## config.mk

```make
export PLATFORM = asap7
export DESIGN_NAME = i2s_bclk_lrck_gen_flat
export DESIGN_NICKNAME = d
export VERILOG_FILES = /design/src/rtl/i2s_bclk_lrck_gen_if.sv /design/src/rtl/i2s_bclk_lrck_gen.sv /design/src/flat_wrapper.sv
export SDC_FILE = /design/constraint.sdc
export NUM_CORES = 1
export LEC_CHECK = 0
export BUFFER_PORTS_ARGS = -buffer_cell BUFx2_ASAP7_75t_R
export CAP_MARGIN = 20
export CELL_PAD_IN_SITES_DETAIL_PLACEMENT = 1
export CELL_PAD_IN_SITES_GLOBAL_PLACEMENT = 1
export CORE_ASPECT_RATIO = 0.75
export CORE_MARGIN = 2
export CORE_UTILIZATION = 31
export CORNER = BC
export DETAILED_ROUTE_END_ITERATION = 6
export PLACE_DENSITY = 0.61
export SLEW_MARGIN = 20
export SYNTH_ARGS = -nofsm -noshare
export SYNTH_HDL_FRONTEND = slang
export SYNTH_SLANG_ARGS = --single-unit
```

## constraint.sdc

```tcl
# times in ps, capacitances in fF
create_clock -name clk -period 790 [get_ports clk]
set_input_delay 158 -clock clk [delete_from_list [all_inputs] [get_ports clk]]
set_output_delay 158 -clock clk [all_outputs]
set_load 5 [all_outputs]
```

## src/rtl/i2s_bclk_lrck_gen_if.sv

```systemverilog
// Signal bundle between the bit/frame clock generator and its users:
// config in from the factor parser, clocks/strobes/positions out to the serdes.
interface i2s_bclk_lrck_gen_if;
    logic       en;
    logic [4:0] bclk_factor_real;
    logic [4:0] tdm_slots;
    logic       fmt;
    logic       bclk;
    logic       lrck;
    logic       bclk_fall;
    logic       bclk_rise;
    logic [3:0] slot_idx;
    logic [4:0] bit_idx;
    logic       frame_start;

    modport master (
        input  en, bclk_factor_real, tdm_slots, fmt,
        output bclk, lrck, bclk_fall, bclk_rise, slot_idx, bit_idx, frame_start
    );

    modport slave (
        output en, bclk_factor_real, tdm_slots, fmt,
        input  bclk, lrck, bclk_fall, bclk_rise, slot_idx, bit_idx, frame_start
    );
endinterface

```

## src/rtl/i2s_bclk_lrck_gen.sv

```systemverilog
// I2S/TDM bit clock and frame clock generator with edge strobes and slot/bit
// position counters; config is shadowed and only swapped at frame boundaries.
module i2s_bclk_lrck_gen #(
    parameter int SLOT_WIDTH = 32
) (
    input  logic                  clk,
    input  logic                  rst_n,
    i2s_bclk_lrck_gen_if.master   bus
);
    localparam logic [4:0] BIT_LAST = 5'(SLOT_WIDTH - 1);

    typedef struct packed {
        logic [4:0] f;
        logic [4:0] n;
        logic       fmt;
    } cfg_t;

    cfg_t       cfg_in, cfg_q;
    logic       run_q;
    logic [4:0] div_cnt;
    logic       bclk_q, lrck_q, fall_q, rise_q, frame_q;
    logic [3:0] slot_q, slot_nx;
    logic [4:0] bit_q, bit_nx;
    logic [4:0] half, slot_p1;
    logic       tc, fall_ev, rise_ev, lrck_nx, frame_nx;

    always_comb begin
        cfg_in.f   = (bus.bclk_factor_real == 5'd0) ? 5'd1 : bus.bclk_factor_real;
        cfg_in.n   = (bus.tdm_slots < 5'd3)  ? 5'd2  :
                     (bus.tdm_slots > 5'd16) ? 5'd16 : bus.tdm_slots;
        cfg_in.fmt = bus.fmt;
    end

    // First enabled edge only arms the divider, so the first fall lands F edges later.
    assign tc      = run_q && (div_cnt == cfg_q.f - 5'd1);
    assign fall_ev = tc && bclk_q;
    assign rise_ev = tc && !bclk_q;

    always_comb begin
        bit_nx  = (bit_q == BIT_LAST) ? 5'd0 : bit_q + 5'd1;
        slot_nx = slot_q;
        if (bit_q == BIT_LAST)
            slot_nx = ({1'b0, slot_q} == cfg_q.n - 5'd1) ? 4'd0 : slot_q + 4'd1;
        frame_nx = (bit_nx == 5'd0) && (slot_nx == 4'd0);
        half     = cfg_q.n >> 1;
        slot_p1  = {1'b0, slot_nx} + 5'd1;
        // I2S word select leads the data by one bit: on the last bit, look at the next slot.
        if (cfg_q.fmt)
            lrck_nx = ({1'b0, slot_nx} == cfg_q.n - 5'd1) && (bit_nx == BIT_LAST);
        else if (bit_nx == BIT_LAST)
            lrck_nx = (slot_p1 >= half) && (slot_p1 < cfg_q.n);
        else
            lrck_nx = ({1'b0, slot_nx} >= half);
    end

    always_ff @(posedge clk) begin
        if (!rst_n || !bus.en) begin
            run_q   <= 1'b0;
            div_cnt <= '0;
            bclk_q  <= 1'b1;
            lrck_q  <= 1'b0;
            fall_q  <= 1'b0;
            rise_q  <= 1'b0;
            frame_q <= 1'b0;
            slot_q  <= 4'(cfg_in.n - 5'd1);
            bit_q   <= BIT_LAST;
            cfg_q   <= cfg_in;
        end else begin
            run_q   <= 1'b1;
            fall_q  <= fall_ev;
            rise_q  <= rise_ev;
            frame_q <= fall_ev && frame_nx;
            if (tc) begin
                div_cnt <= '0;
                bclk_q  <= ~bclk_q;
            end else if (run_q) begin
                div_cnt <= div_cnt + 5'd1;
            end
            if (fall_ev) begin
                bit_q  <= bit_nx;
                slot_q <= slot_nx;
                lrck_q <= lrck_nx;
                if (frame_nx)
                    cfg_q <= cfg_in;
            end
        end
    end

    assign bus.bclk        = bclk_q;
    assign bus.lrck        = lrck_q;
    assign bus.bclk_fall   = fall_q;
    assign bus.bclk_rise   = rise_q;
    assign bus.slot_idx    = slot_q;
    assign bus.bit_idx     = bit_q;
    assign bus.frame_start = frame_q;
endmodule

```

## src/flat_wrapper.sv

```systemverilog
// flat-port wrapper written by rule: the top's interface ports become plain ports
module i2s_bclk_lrck_gen_flat 
#(
    parameter int SLOT_WIDTH = 32
)
  (clk, rst_n, bus_en, bus_bclk_factor_real, bus_tdm_slots, bus_fmt, bus_bclk, bus_lrck, bus_bclk_fall, bus_bclk_rise, bus_slot_idx, bus_bit_idx, bus_frame_start);
  i2s_bclk_lrck_gen_if bus_i ();
  input  logic clk;
  input  logic rst_n;
  input wire logic [$bits(bus_i.en)-1:0] bus_en;
  input wire logic [$bits(bus_i.bclk_factor_real)-1:0] bus_bclk_factor_real;
  input wire logic [$bits(bus_i.tdm_slots)-1:0] bus_tdm_slots;
  input wire logic [$bits(bus_i.fmt)-1:0] bus_fmt;
  output wire logic [$bits(bus_i.bclk)-1:0] bus_bclk;
  output wire logic [$bits(bus_i.lrck)-1:0] bus_lrck;
  output wire logic [$bits(bus_i.bclk_fall)-1:0] bus_bclk_fall;
  output wire logic [$bits(bus_i.bclk_rise)-1:0] bus_bclk_rise;
  output wire logic [$bits(bus_i.slot_idx)-1:0] bus_slot_idx;
  output wire logic [$bits(bus_i.bit_idx)-1:0] bus_bit_idx;
  output wire logic [$bits(bus_i.frame_start)-1:0] bus_frame_start;
  assign bus_i.en = bus_en;
  assign bus_i.bclk_factor_real = bus_bclk_factor_real;
  assign bus_i.tdm_slots = bus_tdm_slots;
  assign bus_i.fmt = bus_fmt;
  assign bus_bclk = bus_i.bclk;
  assign bus_lrck = bus_i.lrck;
  assign bus_bclk_fall = bus_i.bclk_fall;
  assign bus_bclk_rise = bus_i.bclk_rise;
  assign bus_slot_idx = bus_i.slot_idx;
  assign bus_bit_idx = bus_i.bit_idx;
  assign bus_frame_start = bus_i.frame_start;
  i2s_bclk_lrck_gen #(.SLOT_WIDTH(SLOT_WIDTH)) u_core (.clk(clk), .rst_n(rst_n), .bus(bus_i));
endmodule
```

## asap7_excerpts/config.mk

```make
# Some lines of asap7/config.mk
# A value set with ?= is a default, which the design's own settings replace.
export DONT_USE_CELLS          = *x1p*_ASAP7* *xp*_ASAP7*
export DONT_USE_CELLS          += SDF* ICG*
export IO_PLACER_H             ?= M4
export IO_PLACER_V             ?= M5
export MIN_ROUTING_LAYER       ?= M2
export MIN_CLK_ROUTING_LAYER   ?= M4
export MAX_ROUTING_LAYER       ?= M7
```

## asap7_excerpts/tech.lef

```lef
# Some lines of asap7/lef/asap7_tech_1x_201209.lef
LAYER M2
  TYPE ROUTING ;
  DIRECTION HORIZONTAL ;
  WIDTH 0.018 ;
  PITCH 0.045 0.036 ;
END M2
LAYER M3
  TYPE ROUTING ;
  DIRECTION VERTICAL ;
  PITCH 0.036 ;
  WIDTH 0.018 ;
END M3
LAYER M4
  TYPE ROUTING ;
  DIRECTION HORIZONTAL ;
  PITCH 0.048 ;
  WIDTH 0.024 ;
END M4
LAYER M5
  TYPE ROUTING ;
  DIRECTION VERTICAL ;
  PITCH 0.048 ;
  WIDTH 0.024 ;
END M5
LAYER M6
  TYPE ROUTING ;
  DIRECTION HORIZONTAL ;
  PITCH 0.064 ;
  WIDTH 0.032 ;
END M6
LAYER M7
  TYPE ROUTING ;
  DIRECTION VERTICAL ;
  PITCH 0.064 ;
  WIDTH 0.032 ;
  TYPE ROUTING ;
  DIRECTION VERTICAL ;
END M7
# Some lines of asap7/lef/asap7sc7p5t_28_R_1x_220121a.lef
SITE asap7sc7p5t
  CLASS CORE ;
  SIZE 0.054 BY 0.270 ;
END asap7sc7p5t
```

## asap7_excerpts/setRC.tcl

```tcl
# Some lines of asap7/setRC.tcl
# kohm/um and fF/um, for estimates until the routed wires are extracted.
set_layer_rc -layer M2 -resistance 4.62311E-02 -capacitance 1.84542E-01
set_layer_rc -layer M3 -resistance 3.63251E-02 -capacitance 1.53955E-01
set_layer_rc -layer M4 -resistance 2.03083E-02 -capacitance 1.89434E-01
set_layer_rc -layer M5 -resistance 1.93005E-02 -capacitance 1.71593E-01
set_layer_rc -layer M6 -resistance 1.18619E-02 -capacitance 1.76146E-01
set_layer_rc -layer M7 -resistance 1.25311E-02 -capacitance 1.47030E-01
set_wire_rc -signal -resistance 3.23151E-02 -capacitance 1.73323E-01
set_wire_rc -clock -resistance 5.13971E-02 -capacitance 1.44549E-01
```

## asap7_excerpts/cells.lib

```liberty
/* Excerpt of the cell library that the flow read, with its values unchanged. Cells: for some kinds
   of gate, the type with the most instances after synthesis of run 1. Some cells of the worst setup
   path after synthesis of run 1 are included. Some of that path's arcs have their delay table, with
   only the index points near the path's slews and loads. All files have the units and conditions of
   the first. Everything else is left out. */
/* asap7/lib/NLDM/asap7sc7p5t_AO_RVT_FF_nldm_211120.lib.gz */
library (asap7sc7p5t_AO_RVT_FF_nldm_211120) {
  delay_model : table_lookup;
  capacitive_load_unit (1,ff);
  leakage_power_unit : "1pW";
  time_unit : "1ps";
  voltage_unit : "1V";
  nom_temperature : 0;
  nom_voltage : 0.77;
  operating_conditions (PVT_0P77V_0C) {
    process : 1;
    temperature : 0;
    voltage : 0.77;
  }
  lu_table_template (delay_template_7x7_x1) {
    variable_1 : input_net_transition;
    variable_2 : total_output_net_capacitance;
  }
  cell (AO21x2_ASAP7_75t_R) {
    area : 0.10206;
    pin (Y) {
      direction : output;
      function : "(A1 * A2) + (B)";
      timing () {
        related_pin : "A2";
        timing_sense : positive_unate;
        timing_type : combinational;
        cell_fall (delay_template_7x7_x1) {
          index_1 ("5, 10, 20");
          index_2 ("2.88, 5.76");
          values ( \
            "19.2061, 23.3113", \
            "20.5338, 24.6547", \
            "23.5467, 27.6445" \
          );
        }
      }
    }
    pin (A1) {
      direction : input;
      capacitance : 0.619635;
    }
    pin (A2) {
      direction : input;
      capacitance : 0.635558;
    }
    pin (B) {
      direction : input;
      capacitance : 0.635811;
    }
  }
}
/* asap7/lib/NLDM/asap7sc7p5t_INVBUF_RVT_FF_nldm_220122.lib.gz */
library (asap7sc7p5t_INVBUF_RVT_FF_nldm_211120) {
  cell (INVx1_ASAP7_75t_R) {
    area : 0.04374;
    leakage_power () {
      value : 32.6162;
    }
    pin (Y) {
      direction : output;
      function : "!A";
    }
    pin (A) {
      direction : input;
      capacitance : 0.683716;
    }
  }
}
/* asap7/lib/NLDM/asap7sc7p5t_SIMPLE_RVT_FF_nldm_211120.lib.gz */
library (asap7sc7p5t_SIMPLE_RVT_FF_nldm_250407) {
  lu_table_template (delay_template_7x7) {
    variable_1 : input_net_transition;
    variable_2 : total_output_net_capacitance;
  }
  cell (AND3x1_ASAP7_75t_R) {
    area : 0.08748;
    cell_leakage_power : 64.4823;
    leakage_power () {
      value : 64.4823;
    }
    pin (Y) {
      direction : output;
      function : "(A * B * C)";
      timing () {
        related_pin : "A";
        timing_sense : positive_unate;
        timing_type : combinational;
        cell_fall (delay_template_7x7) {
          index_1 ("5, 10, 20");
          index_2 ("1.44, 2.88, 5.76");
          values ( \
            "12.181, 15.6693, 22.3972", \
            "13.7837, 17.2888, 24.019", \
            "16.2625, 19.8274, 26.5819" \
          );
        }
      }
    }
    pin (A) {
      direction : input;
      capacitance : 0.653322;
    }
    pin (B) {
      direction : input;
      capacitance : 0.612447;
    }
    pin (C) {
      direction : input;
      capacitance : 0.645417;
    }
  }
  cell (OR3x1_ASAP7_75t_R) {
    area : 0.08748;
    pin (Y) {
      direction : output;
      function : "(A) + (B) + (C)";
      timing () {
        related_pin : "A";
        timing_sense : positive_unate;
        timing_type : combinational;
        cell_fall (delay_template_7x7) {
          index_1 ("20, 40, 80");
          index_2 ("1.44, 2.88, 5.76");
          values ( \
            "24.6317, 28.8915, 36.2849", \
            "29.1725, 33.542, 41.0852", \
            "35.8486, 40.2492, 47.8224" \
          );
        }
      }
    }
    pin (A) {
      direction : input;
      capacitance : 0.653695;
    }
    pin (B) {
      direction : input;
      capacitance : 0.613187;
    }
    pin (C) {
      direction : input;
      capacitance : 0.646268;
    }
  }
}
/* asap7/lib/NLDM/asap7sc7p5t_SEQ_RVT_FF_nldm_220123.lib */
library (asap7sc7p5t_SEQ_RVT_FF_nldm_220123) {
  lu_table_template (delay_template_7x7) {
    variable_1 : input_net_transition;
    variable_2 : total_output_net_capacitance;
  }
  cell (DFFHQNx1_ASAP7_75t_R) {
    area : 0.2916;
    leakage_power () {
      value : 150.698;
    }
    pin (QN) {
      direction : output;
      function : "IQN";
      timing () {
        related_pin : "CLK";
        timing_sense : non_unate;
        timing_type : rising_edge;
        cell_rise (delay_template_7x7) {
          index_1 ("5, 10");
          index_2 ("2.88, 5.76, 11.52");
          values ( \
            "42.5329, 51.6495, 67.6078", \
            "44.0722, 53.2093, 69.1807" \
          );
        }
      }
    }
    pin (CLK) {
      direction : input;
      capacitance : 0.52201;
    }
    pin (D) {
      direction : input;
      capacitance : 0.62135;
    }
    ff (IQN,IQNN) {
      clocked_on : "CLK";
      next_state : "!D";
    }
  }
}
```

* Yosys cells after proc, flatten, opt, wreduce, memory -nomap -nowiden
Cells that the tools add are included.
** Storage, ports and cells
- Output and inout bits :: 14
- Flip-flop bits (word level) :: 31
** Cells by class
- Eq/ne operators :: 5
- Mux-type cells :: 14
- Reduce and logical (&&, ||, !) cells :: 18
- Add/subtract/negate cells :: 7
- Bitwise gates (word level) :: 1
- Magnitude comparators :: 5
** Operators with widths (count)
- 2-to-1 mux 11 bit :: 3
- 2-to-1 mux 5 bit :: 4
- 2-to-1 mux 4 bit :: 4
- adder 5 x 1 -> 5 bit, second input constant :: 2
- == test 4 x 5 -> 1 bit :: 2
- == test 5 bit, second input constant :: 2
- zero test 5 bit :: 2
- subtractor 5 x 1 -> 5 bit, second input constant :: 2
- logical AND 1 bit :: 7
- adder 4 x 1 -> 5 bit, second input constant :: 1
- == test 5 bit :: 1
- greater-or-equal comparator 5 x 4 -> 1 bit :: 1
- > comparator 5 bit, second input constant :: 1
- less-than comparator 5 x 2 -> 1 bit, second input constant :: 1
- less-than comparator 5 bit :: 1
- adder 4 x 1 -> 4 bit, second input constant :: 1
- greater-or-equal comparator 4 bit :: 1
- zero test 4 bit :: 1
- nonzero test 2 bit :: 2
- subtractor 4 x 1 -> 4 bit, second input constant :: 1
- zero test 1 bit :: 3
- 2-to-1 mux 1 bit :: 3
- AND reduction 2 bit :: 1
- OR reduction 2 bit :: 1
- other kinds (2) :: 2

* Depth between registers and ports, before layout
Gate-level depths: netlist of run 1.
- Word-level depth :: 9
- Gate-level depth with buffers :: 12
- Depth with buffers taken out :: 9

* Worst setup path after synthesis of run 1
OpenSTA, ideal clock, no wires.
- Kind :: flip-flop to flip-flop
- Start point :: reg u_core.slot_q[3] (netlist: u_core.bus.slot_idx[3])
- End point :: reg u_core.cfg_q[4] in the netlist's numbering
- Data arrival time :: 276.4 ps
- Buffers on the path :: 0
- Setup slack :: 498.9 ps
- Stages on the path, launching flop included :: 10
- Library setup time :: 14.7 ps
- Data required time :: 775.3 ps
- Cell sequence :: DFFHQNx1 -> INVx1 -> OR3x1 -> AND3x1 -> OR3x1 -> AO21x2 -> OR5x2 -> AND2x2 -> OR3x1 -> OAI21x1
** On the way
- Word-level cells in the longest chain between the ends :: 7
- Elaborated cells between the ends (all ways) :: 8
** RTL lines
- start: declaration :: line i2s_bclk_lrck_gen.sv:22 : logic [3:0] slot_q, slot_nx;
- start signal: assignment :: line i2s_bclk_lrck_gen.sv:65 : slot_q <= 4'(cfg_in.n - 5'd1);
- start signal: assignment :: line i2s_bclk_lrck_gen.sv:81 : slot_q <= slot_nx;
- adder 4 x 1 -> 4 bit / == test 4 x 5 -> 1 bit (equally long branches) :: line i2s_bclk_lrck_gen.sv:43 : slot_nx = ({1'b0, slot_q} == cfg_q.n - 5'd1) ? 4'd0 : slot_q + 4'd1;
- 2-to-1 mux 4 bit :: line i2s_bclk_lrck_gen.sv:43
- 2-to-1 mux 4 bit * :: line i2s_bclk_lrck_gen.sv:42 : if (bit_q == BIT_LAST)
- zero test 4 bit * :: line i2s_bclk_lrck_gen.sv:44 : frame_nx = (bit_nx == 5'd0) && (slot_nx == 4'd0);
- logical AND 1 bit * :: line i2s_bclk_lrck_gen.sv:44
- nonzero test 2 bit (no line) *
- AND reduction 2 bit (no line) *
- end signal: assignment :: line i2s_bclk_lrck_gen.sv:67 : cfg_q <= cfg_in;
- end signal: assignment :: line i2s_bclk_lrck_gen.sv:84 : cfg_q <= cfg_in;
- end: declaration :: line i2s_bclk_lrck_gen.sv:18 : cfg_t cfg_in, cfg_q;
Every way passes the cells marked *; elsewhere a longest branch is shown, timed or not.
A chain may end at the register's enable or synchronous reset.

* Worst setup path in the final report of run 1
- Start point :: reg u_core.slot_q[1] (netlist: u_core.bus.slot_idx[1])
- End point :: reg u_core.cfg_q[2] in the netlist's numbering
The elaborated chain is that of the path after synthesis.

* Cells and area after synthesis of run 1, for the excerpt's cell types
** Cells by type
- DFFHQNx1 :: count 31, area 9.040 um^2
- INVx1 :: count 25, area 1.094 um^2
- AND3x1 :: count 23, area 2.012 um^2
- OR3x1 :: count 20, area 1.750 um^2
- AO21x2 :: count 4, area 0.408 um^2
- other types (34) :: count 167, area 18.910 um^2
- total :: count 270, area 33.213 um^2

* Slew, load and delay along the worst setup path after synthesis of run 1
OpenSTA, ideal clock, no wires.
** Start of the path
- Kind :: flip-flop to flip-flop
- Clock arrival at the launching flip-flop :: 0.0 ps
** Arc by arc
- DFFHQNx1 :: timing arc CLK->QN, edge in and out rise->rise, input slew 0.0 ps, load 3.90 fF, cell delay 44.2 ps, output arrival 44.2 ps
- INVx1 :: timing arc A->Y, edge in and out rise->fall, input slew 31.6 ps, load 8.56 fF, cell delay 31.3 ps, output arrival 75.5 ps
- OR3x1 :: timing arc A->Y, edge in and out fall->fall, input slew 46.3 ps, load 1.89 fF, cell delay 31.6 ps, output arrival 107.1 ps
- AND3x1 :: timing arc A->Y, edge in and out fall->fall, input slew 15.1 ps, load 3.59 fF, cell delay 20.3 ps, output arrival 127.4 ps
- OR3x1 :: timing arc C->Y, edge in and out fall->fall, input slew 19.7 ps, load 1.97 fF, cell delay 26.4 ps, output arrival 153.8 ps
- AO21x2 :: timing arc A2->Y, edge in and out fall->fall, input slew 14.7 ps, load 3.09 fF, cell delay 22.2 ps, output arrival 176.0 ps
- OR5x2 :: timing arc B->Y, edge in and out fall->fall, input slew 12.2 ps, load 5.80 fF, cell delay 45.7 ps, output arrival 221.7 ps
- AND2x2 :: timing arc B->Y, edge in and out fall->fall, input slew 25.8 ps, load 4.73 fF, cell delay 24.9 ps, output arrival 246.6 ps
- OR3x1 :: timing arc C->Y, edge in and out fall->fall, input slew 15.5 ps, load 1.38 fF, cell delay 23.9 ps, output arrival 270.5 ps
- OAI21x1 :: timing arc B->Y, edge in and out fall->rise, input slew 11.8 ps, load 0.62 fF, cell delay 5.9 ps, output arrival 276.4 ps
** At the end point
- Data arrival time :: 276.4 ps
- Data required time :: 775.3 ps
- Setup slack :: 498.9 ps

==> results of run 1 <==
==> per-stage QoR <==
| stage | hold slack, ps | util | area, µm² |
|---|---|---|---|
| floorplan | 39.5 | - | 33.2 |
| detailed placement | 41.6 | 0.346 | 35.6 |
| CTS | 42.3 | 0.354 | 36.3 |
| global route | 44.5 | 0.354 | 36.3 |
| global placement | 42.1 | 0.346 | 35.6 |
| finish | 41.9 | 0.354 | 36.3 |
==> sequential cells by signal, summed over array words and instances (netlist names) <==
register and flops:
u_core.bus.frame_start 1, u_core.bus.bclk_rise 1, u_core.bus.lrck 1, u_core.div_cnt 5, u_core.bus.bit_idx 5, u_core.bus.bclk_fall 1
u_core.run_q 1, u_core.cfg_q 11, u_core.bus.bclk 1, u_core.bus.slot_idx 4
==> path summary, 6_finish.rpt <==
| path | from | depth (start not counted) | slack [ps] | end |
|---|---|---|---|---|
| max | u_core.bus.slot_idx[1] | 9 | 446 | u_core.cfg_q[2] |
| min reg2reg | u_core.bus.bclk | 1 | 42 | u_core.bus.bclk_rise |
| min | u_core.bus.bclk | 1 | 42 | u_core.bus.bclk_rise |
| max reg2reg | u_core.bus.slot_idx[1] | 9 | 446 | u_core.cfg_q[2] |
==> logic make-up (layout without fill, tap and decap cells) <==
| group | after synthesis | count (layout) | synth area share |
|---|---|---|---|
| flops | 31 | 31 | 0.272 |
| compound gates | 70 | 70 | 0.244 |
| buf+inv | 42 | 61 | 0.0803 |
| xor+xnor | 20 | 20 | 0.0970 |
| simple gates | 107 | 107 | 0.306 |
==> critical path: cells and delay by family (launching register included) <==
kind            cells  cell delay, ps
simple gates        4             127
compound gates      4              98
flops               1              69
xor+xnor            1              37
==> cell type report <==
type / count / area [µm²]
clock buffers: 6 / 0.583
clock inverters: 2 / 0.146
fillers: 624 / 66.4
inverters: 26 / 1.18
multi-input cells: 197 / 21.5
flip-flops and latches: 31 / 9.04
well taps: 64 / 1.87
repair buffers: 27 / 1.97
==> report_power, final <==
group,internal [mW],switching (mW)
combinational,0.0295,0.0256
clock,0.0181,0.0231
sequential,0.0619,0.00689
total,0.109,0.0557
==> per-layer routing <==
metal / global-route usage / vias up / routed length, µm
M1: - / 977 / -
M2: 0.117 / 1310 / 365
M3: 0.0750 / 87 / 308
M4: 0.0154 / 18 / 54
M5: 0.0116 / 0 / 18
M6: 0 / 0 / 0
M7: 0 / - / 0
==> layout by cell type (no fill, tap or decap), types with 6 or more instances in the layout <==
cell type / Yosys / layout
DFFHQNx1: 31 / 31
BUFx2: 8 / 28
INVx1: 25 / 25
AND3x1: 23 / 23
AO21x1: 23 / 23
OR3x1: 20 / 20
NOR2x1: 16 / 16
XNOR2x2: 14 / 14
NAND2x1: 12 / 12
OAI21x1: 9 / 9
AND2x2: 9 / 9
OA21x2: 9 / 9
OA211x2: 7 / 7
OR2x2: 6 / 6
==> results.cfg, run 1 <==
[run_status]
run_status = completed

[cts]
cts_root_buffer = BUFx4
clk_path_buf_depth = 2
cts_tree = built
cts.reportedPaths.clkPinSlew_ps = 17
cts_setup_buffers = 0
postCtsHoldBufs = 0
htree_levels = 2
cts_inserted_buffers = 5
clk_latency_ps = 41
clock_sinks = 31
cts_resized = 0

[setup_path]
path_class = reg2reg
crit_path_end_kind = flip-flop
crit_fanout = 14
path_cells = XOR2x2 -> OR3x1 -> AO32x1 -> OR3x1 -> AO21x2 -> OR5x2 -> NAND2x2 -> OA211x2 -> AO21x1
cp_data_required_time_ps = 825
cp_data_arrival_time_ps = 380
startpoint_type = flip-flop
worst_path_largest_cell_delay_ps = 69
crit_path_top_delay_cell = DFFHQNx1
crit_path_frequent_cell = OR3x1

[placement]
place.gp.congestion = 0.550
dp.final_hpwl_um = 589
place_ws_ps = 423
numPortBuffers = 27
dp_cells = 345

[timing]
setup_viol = 0
tightest_slew_ps = 105
postLayoutSetupSlackWorst_ps = 446
clock.fmax_mhz = 2900
timing_hold_violations_final = 0
fin_skew_ps = 2.66
slew_viol_final = 0
fin_crit_sh = 0.436
slew_headroom = 0.673
setup_tns_ps = 0
post-route-min-period_ps = 344
rsz0062_at_grt = false

[final_layout]
n_antenna_cell = 0
area_growth_pct = 9.26
fin_nets = 302
layout.cells.non_filler = 353
layout-drive-gt1-share = 0.343

[synthesis]
async_reset_ff_frac = 0
yosys.area.top_type = DFFHQNx1
synth.avg_cell_area_um2 = 0.123
synth-main-ff-cell = DFFHQNx1
synthesis.nets = 284
synth-seq-area-share = 0.272
synth.area.top_cells = DFFHQNx1, XNOR2x2, AND3x1
netlist_instances = 270
yosysMostFrequentCell = DFFHQNx1
synth_top_area_share = 0.272
ys_seq_elements = 31
ys_top_cells_by_count = DFFHQNx1, INVx1, AND3x1, AO21x1, OR3x1
yosysUniqueCellTypes = 39
syn_area_um2 = 33.2
ys_warn_count = 1

[flow_run]
max_cap_violations = 0

[route]
drt_iter0_drc = 59
via_per_inst = 6.78
finalWirelength_um = 747
first_pass_iters = 3
drc = 0
wl_per_cell_um = 2.12
ant_nets = 0
vias = 2392

[floorplan]
die_h_um = 13.0
io-pin-count = 28
start_util = 0.324
core-area_um2 = 103
dieArea_um2 = 207
die_w_um = 16.0
rows = 32

[global_route]
grt_use_total = 0.0448
grt_max_degree = 16
grt_pass1_wl_um = 1170
grt_pass1_vias = 2233
overflow = 0

[pwr]
p_per_area_nw_per_um2 = 4550
peakVddDrop_mv = 0.924
p_leak_nw = 23.5
fin_total_pwr_mw = 0.165

[worst_hold_path]
hp-class = reg2reg
Power figures use the tool's default switching activity.
==> run 2, diff against run 1 <==
PLACE_DENSITY = 0.63   (was 0.61)
clock period = 280 ps   (was 790 ps; I/O delays follow)
==> results.cfg, run 2 (synthesis results as in run 1) <==
[setup_path]
cp_num_cells = 11
worst_path_largest_cell_delay_ps = 42
startpoint_type = flip-flop
cp_data_arrival_time_ps = 319
path_cells = BUFx3 -> AND2x4 -> XNOR2x1 -> XNOR2x2 -> OR3x1 -> AO21x2 -> OR5x2 -> NAND2x2 -> BUFx6f -> NOR2x1 -> AO21x2
cp_data_required_time_ps = 320
path_delay_family = simple AND/OR/NAND/NOR gates
crit_buf_inv = 2
crit_path_end_kind = flip-flop
crit_path_frequent_cell = AO21x2
crit_path_top_delay_cell = OR5x2
path_class = reg2reg
r2r_cells = 11
crit_fanout = 6

[placement]
dpl_cell_area_um2 = 39.0
numPortBuffers = 27
dp.final_hpwl_um = 647
place.gp.congestion = 0.592

[timing]
setup_tns_ps = 0
fin_crit_sh = 0.995
fin_skew_ps = 2.54
setup_viol = 0
timing_hold_violations_final = 0
slew_headroom = 0.784
tightest_slew_ps = 69.0
rsz0062_at_grt = true
post-route-min-period_ps = 279
slew_viol_final = 0
clock.fmax_mhz = 3590

[cts]
postCtsHoldBufs = 0
clk_path_buf_depth = 2
htree_levels = 2
cts.reportedPaths.clkPinSlew_ps = 16
clock_sinks = 31
cts_root_buffer = BUFx4
cts_inserted_buffers = 5
cts_tree = built
clk_latency_ps = 41

[floorplan]
dieArea_um2 = 207
core-area_um2 = 103
start_util = 0.324
die_h_um = 13.0
die_w_um = 16.0
io-pin-count = 28
rows = 32

[final_layout]
area_growth_pct = 22.7
final_common_cell = BUFx3
largest_reg_flops = 11
design_area_um2 = 40.7
layout-drive-gt1-share = 0.429
fin_nets = 344
final_cell_mix = BUFx3, DFFHQNx1, BUFx2
fin_util = 0.397
regMostFlops = u_core.cfg_q
n_antenna_cell = 0

[route]
wl_per_cell_um = 2.01
ant_nets = 0
first_pass_iters = 3
vias = 2643
drc = 0
finalWirelength_um = 795
via_per_inst = 6.69
drt_iter0_drc = 86

[global_route]
grt_pass1_wl_um = 1250
grt_max_degree = 14
grt_use_total = 0.0475
overflow = 0
grt_pass1_vias = 2510

[run_status]
run_status = completed

[flow_run]
max_cap_violations = 0

[pwr]
p_per_area_nw_per_um2 = 13800
fin_total_pwr_mw = 0.563
p_leak_nw = 28.2
peakVddDrop_mv = 3.67

[worst_hold_path]
hp-class = in2reg
whs_path_depth = 2
run 2: cell types whose count changed in the layout (fill, tap and decap cells not counted):
cell    delta
INVx2      +1
AND2x4     +1
BUFx3     +39
INVx3      -2
INVx1      -1
BUFx6f     +3
BUFx24     +1
AND2x2     -1
BUFx12     +1
run 2: stage by stage:
| step | setup slack [ps] | hold slack, ps | cells |
|---|---|---|---|
| 4_1_cts | 0.986 | 26.7 | 392 |
| 2_1_floorplan | -3.78 | 39.5 | 270 |
| 3_3_place_gp | 1.64 | 42.0 | 382 |
| 3_5_place_dp | -1.84 | 41.9 | 382 |
| 5_1_grt | -1.68 | 26.3 | 395 |
| 6_report | 1.31 | 27.5 | 395 |
run 2: path summary, 6_finish.rpt:
check	end	from	slack [ps]
setup / recovery	u_core.cfg_q[7]	u_core.cfg_q[2]	1
hold / removal	u_core.cfg_q[0]	bus_fmt	28
setup reg to reg	u_core.cfg_q[7]	u_core.cfg_q[2]	1
hold reg to reg	u_core.bus.bclk_rise	u_core.bus.bclk	43
run 2: worst reg2reg max path: stages, from the launching register on:
cell and delay, ps:
DFFHQNx1 41, BUFx3 18, AND2x4 16, XNOR2x1 17, XNOR2x2 32, OR3x1 26, AO21x2 20, OR5x2 42
NAND2x2 20, BUFx6f 20, NOR2x1 8, AO21x2 19
run 2: layout make-up:
| class | count | area (µm²) |
|---|---|---|
| clock buffer | 8 | 1.25 |
| fill | 667 | 61.9 |
| inverter | 26 | 1.20 |
| multi-input combinational | 197 | 21.6 |
| sequential | 31 | 9.04 |
| tap | 64 | 1.87 |
| timing repair buffer | 69 | 5.82 |
run 2: routing by layer:
metal / vias to the layer above / global-route usage / wire, µm
M7: - / 0 / 0
M6: 0 / 0 / 0
M5: 0 / 0.0138 / 24
M4: 18 / 0.0168 / 48
M3: 77 / 0.0821 / 334
M2: 1487 / 0.119 / 388
M1: 1061 / - / -
run 2: repair_timing:
item / 4_1_cts / 5_1_grt
gates resized for setup: 0 / 2
setup endpoints to repair: 1 / 3
pin swaps: 2 / 5
endpoints found under the hold margin: 0 / 0
setup buffers: 2 / 3
run 2: power breakdown:
part	switching, mW	total, mW	internal [mW]
sequential	0.00993	0.185	0.175
combinational	0.0896	0.197	0.108
clock	0.0623	0.181	0.119
total	0.162	0.563	0.401
==> run 3, diff against run 2 <==
CAP_MARGIN = 10   (was 20)
PLACE_DENSITY = 0.62   (was 0.63)
==> results.cfg, run 3 (synthesis results as in run 1) <==
[run_status]
run_status = completed

[floorplan]
die_w_um = 16.0
die_h_um = 13.0
start_util = 0.324
core-area_um2 = 103
io-pin-count = 28
dieArea_um2 = 207
rows = 32

[global_route]
grt_use_total = 0.0469
overflow = 0
grt_max_degree = 14
grt_pass1_wl_um = 1230
grt_pass1_vias = 2435

[final_layout]
layout-drive-gt1-share = 0.438
n_antenna_cell = 0
design_area_um2 = 40.8
regMostFlops = u_core.cfg_q
fin_nets = 344
layout.cells.non_filler = 395
nFillCells = 634
area_growth_pct = 22.8
fin_util = 0.397
largest_reg_flops = 11
final_common_cell = BUFx3
seq_area_um2 = 9.05
multi_input_area_um2 = 21.6
final_cell_mix = BUFx3, DFFHQNx1, BUFx2

[placement]
numPortBuffers = 27
dp_cells = 383
place.gp.congestion = 0.581
dpl_cell_area_um2 = 39.1
dp.final_hpwl_um = 637
place_ws_ps = -0.643

[timing]
tightest_slew_ps = 56.1
slew_headroom = 0.825
fin_skew_ps = 2.63
setup_viol = 0
postLayoutSetupSlackWorst_ps = 5.49
post-route-min-period_ps = 275
timing_hold_violations_final = 0
slew_viol_final = 0
fin_crit_sh = 0.980
clock.fmax_mhz = 3640

[route]
dr.max_layer_used = M5
vias = 2609
wl_m2_um = 390
first_pass_iters = 2
route.m4.wl_um = 60
ant_nets = 0
finalWirelength_um = 784
wl_per_cell_um = 1.98
via_per_inst = 6.61
drc = 0
m3WireLength_um = 318
drt_iter0_drc = 108

[setup_path]
cp_num_cells = 11
path_class = reg2reg
path_delay_family = simple AND/OR/NAND/NOR gates
cp_data_arrival_time_ps = 314
worst_path_largest_cell_delay_ps = 44
r2r_cells = 11
crit_fanout = 6
startpoint_type = flip-flop
crit_buf_inv = 2
cp_data_required_time_ps = 319
path_cells = BUFx3 -> AND2x4 -> XNOR2x1 -> XNOR2x2 -> OR3x1 -> AND2x2 -> OR5x2 -> NAND2x2 -> BUFx6f -> NOR2x1 -> AO21x2
crit_path_top_delay_cell = DFFHQNx1
crit_path_end_kind = flip-flop

[cts]
htree_levels = 2
cts.reportedPaths.clkPinSlew_ps = 16
cts_root_buffer = BUFx4
cts_inserted_buffers = 5
clk_path_buf_depth = 2
clk_latency_ps = 41
clock_sinks = 31
postCtsHoldBufs = 0
cts_tree = built

[pwr]
peakVddDrop_mv = 4.57
p_leak_nw = 28.5
fin_total_pwr_mw = 0.561
p_per_area_nw_per_um2 = 13800

[flow_run]
max_cap_violations = 0

[worst_hold_path]
hp-class = in2reg
whs_path_depth = 2
-- run 3: final cells by class --
type / count / share of cell area
inverters: 26 / 0.0293
repair buffers: 69 / 0.143
multi-input cells: 197 / 0.529
well taps: 64 / 0.0458
flip-flops and latches: 31 / 0.222
clock buffers: 8 / 0.0307
-- run 3: layer usage --
layer  track usage  vias up
M1               -     1061
M2           0.124     1429
M3          0.0780      106
M4          0.0172       13
M5          0.0104        0
M6               0        0
M7               0        -
-- run 3: report_power, final --
part	switching, mW	total, mW	internal, mW	leakage [nW]
sequential	0.00999	0.185	0.175	4.69
combinational	0.0886	0.196	0.107	22.7
clock	0.0615	0.180	0.119	1.11
-- run 3: metrics by stage --
step                      setup TNS, ps  hold slack, ps
after floorplan                   -14.4            39.5
after global placement                0            42.1
after detailed placement          -1.24            42.0
after CTS                             0            26.5
after global routing             -0.193            25.7
final                                 0            27.2
-- run 3: worst paths after layout --
| kind | from | endpoint | slack (ps) |
|---|---|---|---|
| min reg2reg | u_core.bus.bclk | u_core.bus.bclk_rise | 43 |
| max reg2reg | u_core.cfg_q[2] | u_core.cfg_q[7] | 5 |
| min | bus_fmt | u_core.cfg_q[0] | 27 |
| max | u_core.cfg_q[2] | u_core.cfg_q[7] | 5 |
-- run 3: timing repair --
action / 4_1_cts / 5_1_grt
gates resized for setup: 0 / 3
endpoints found under the setup margin: 0 / 10
setup buffers: 0 / 4
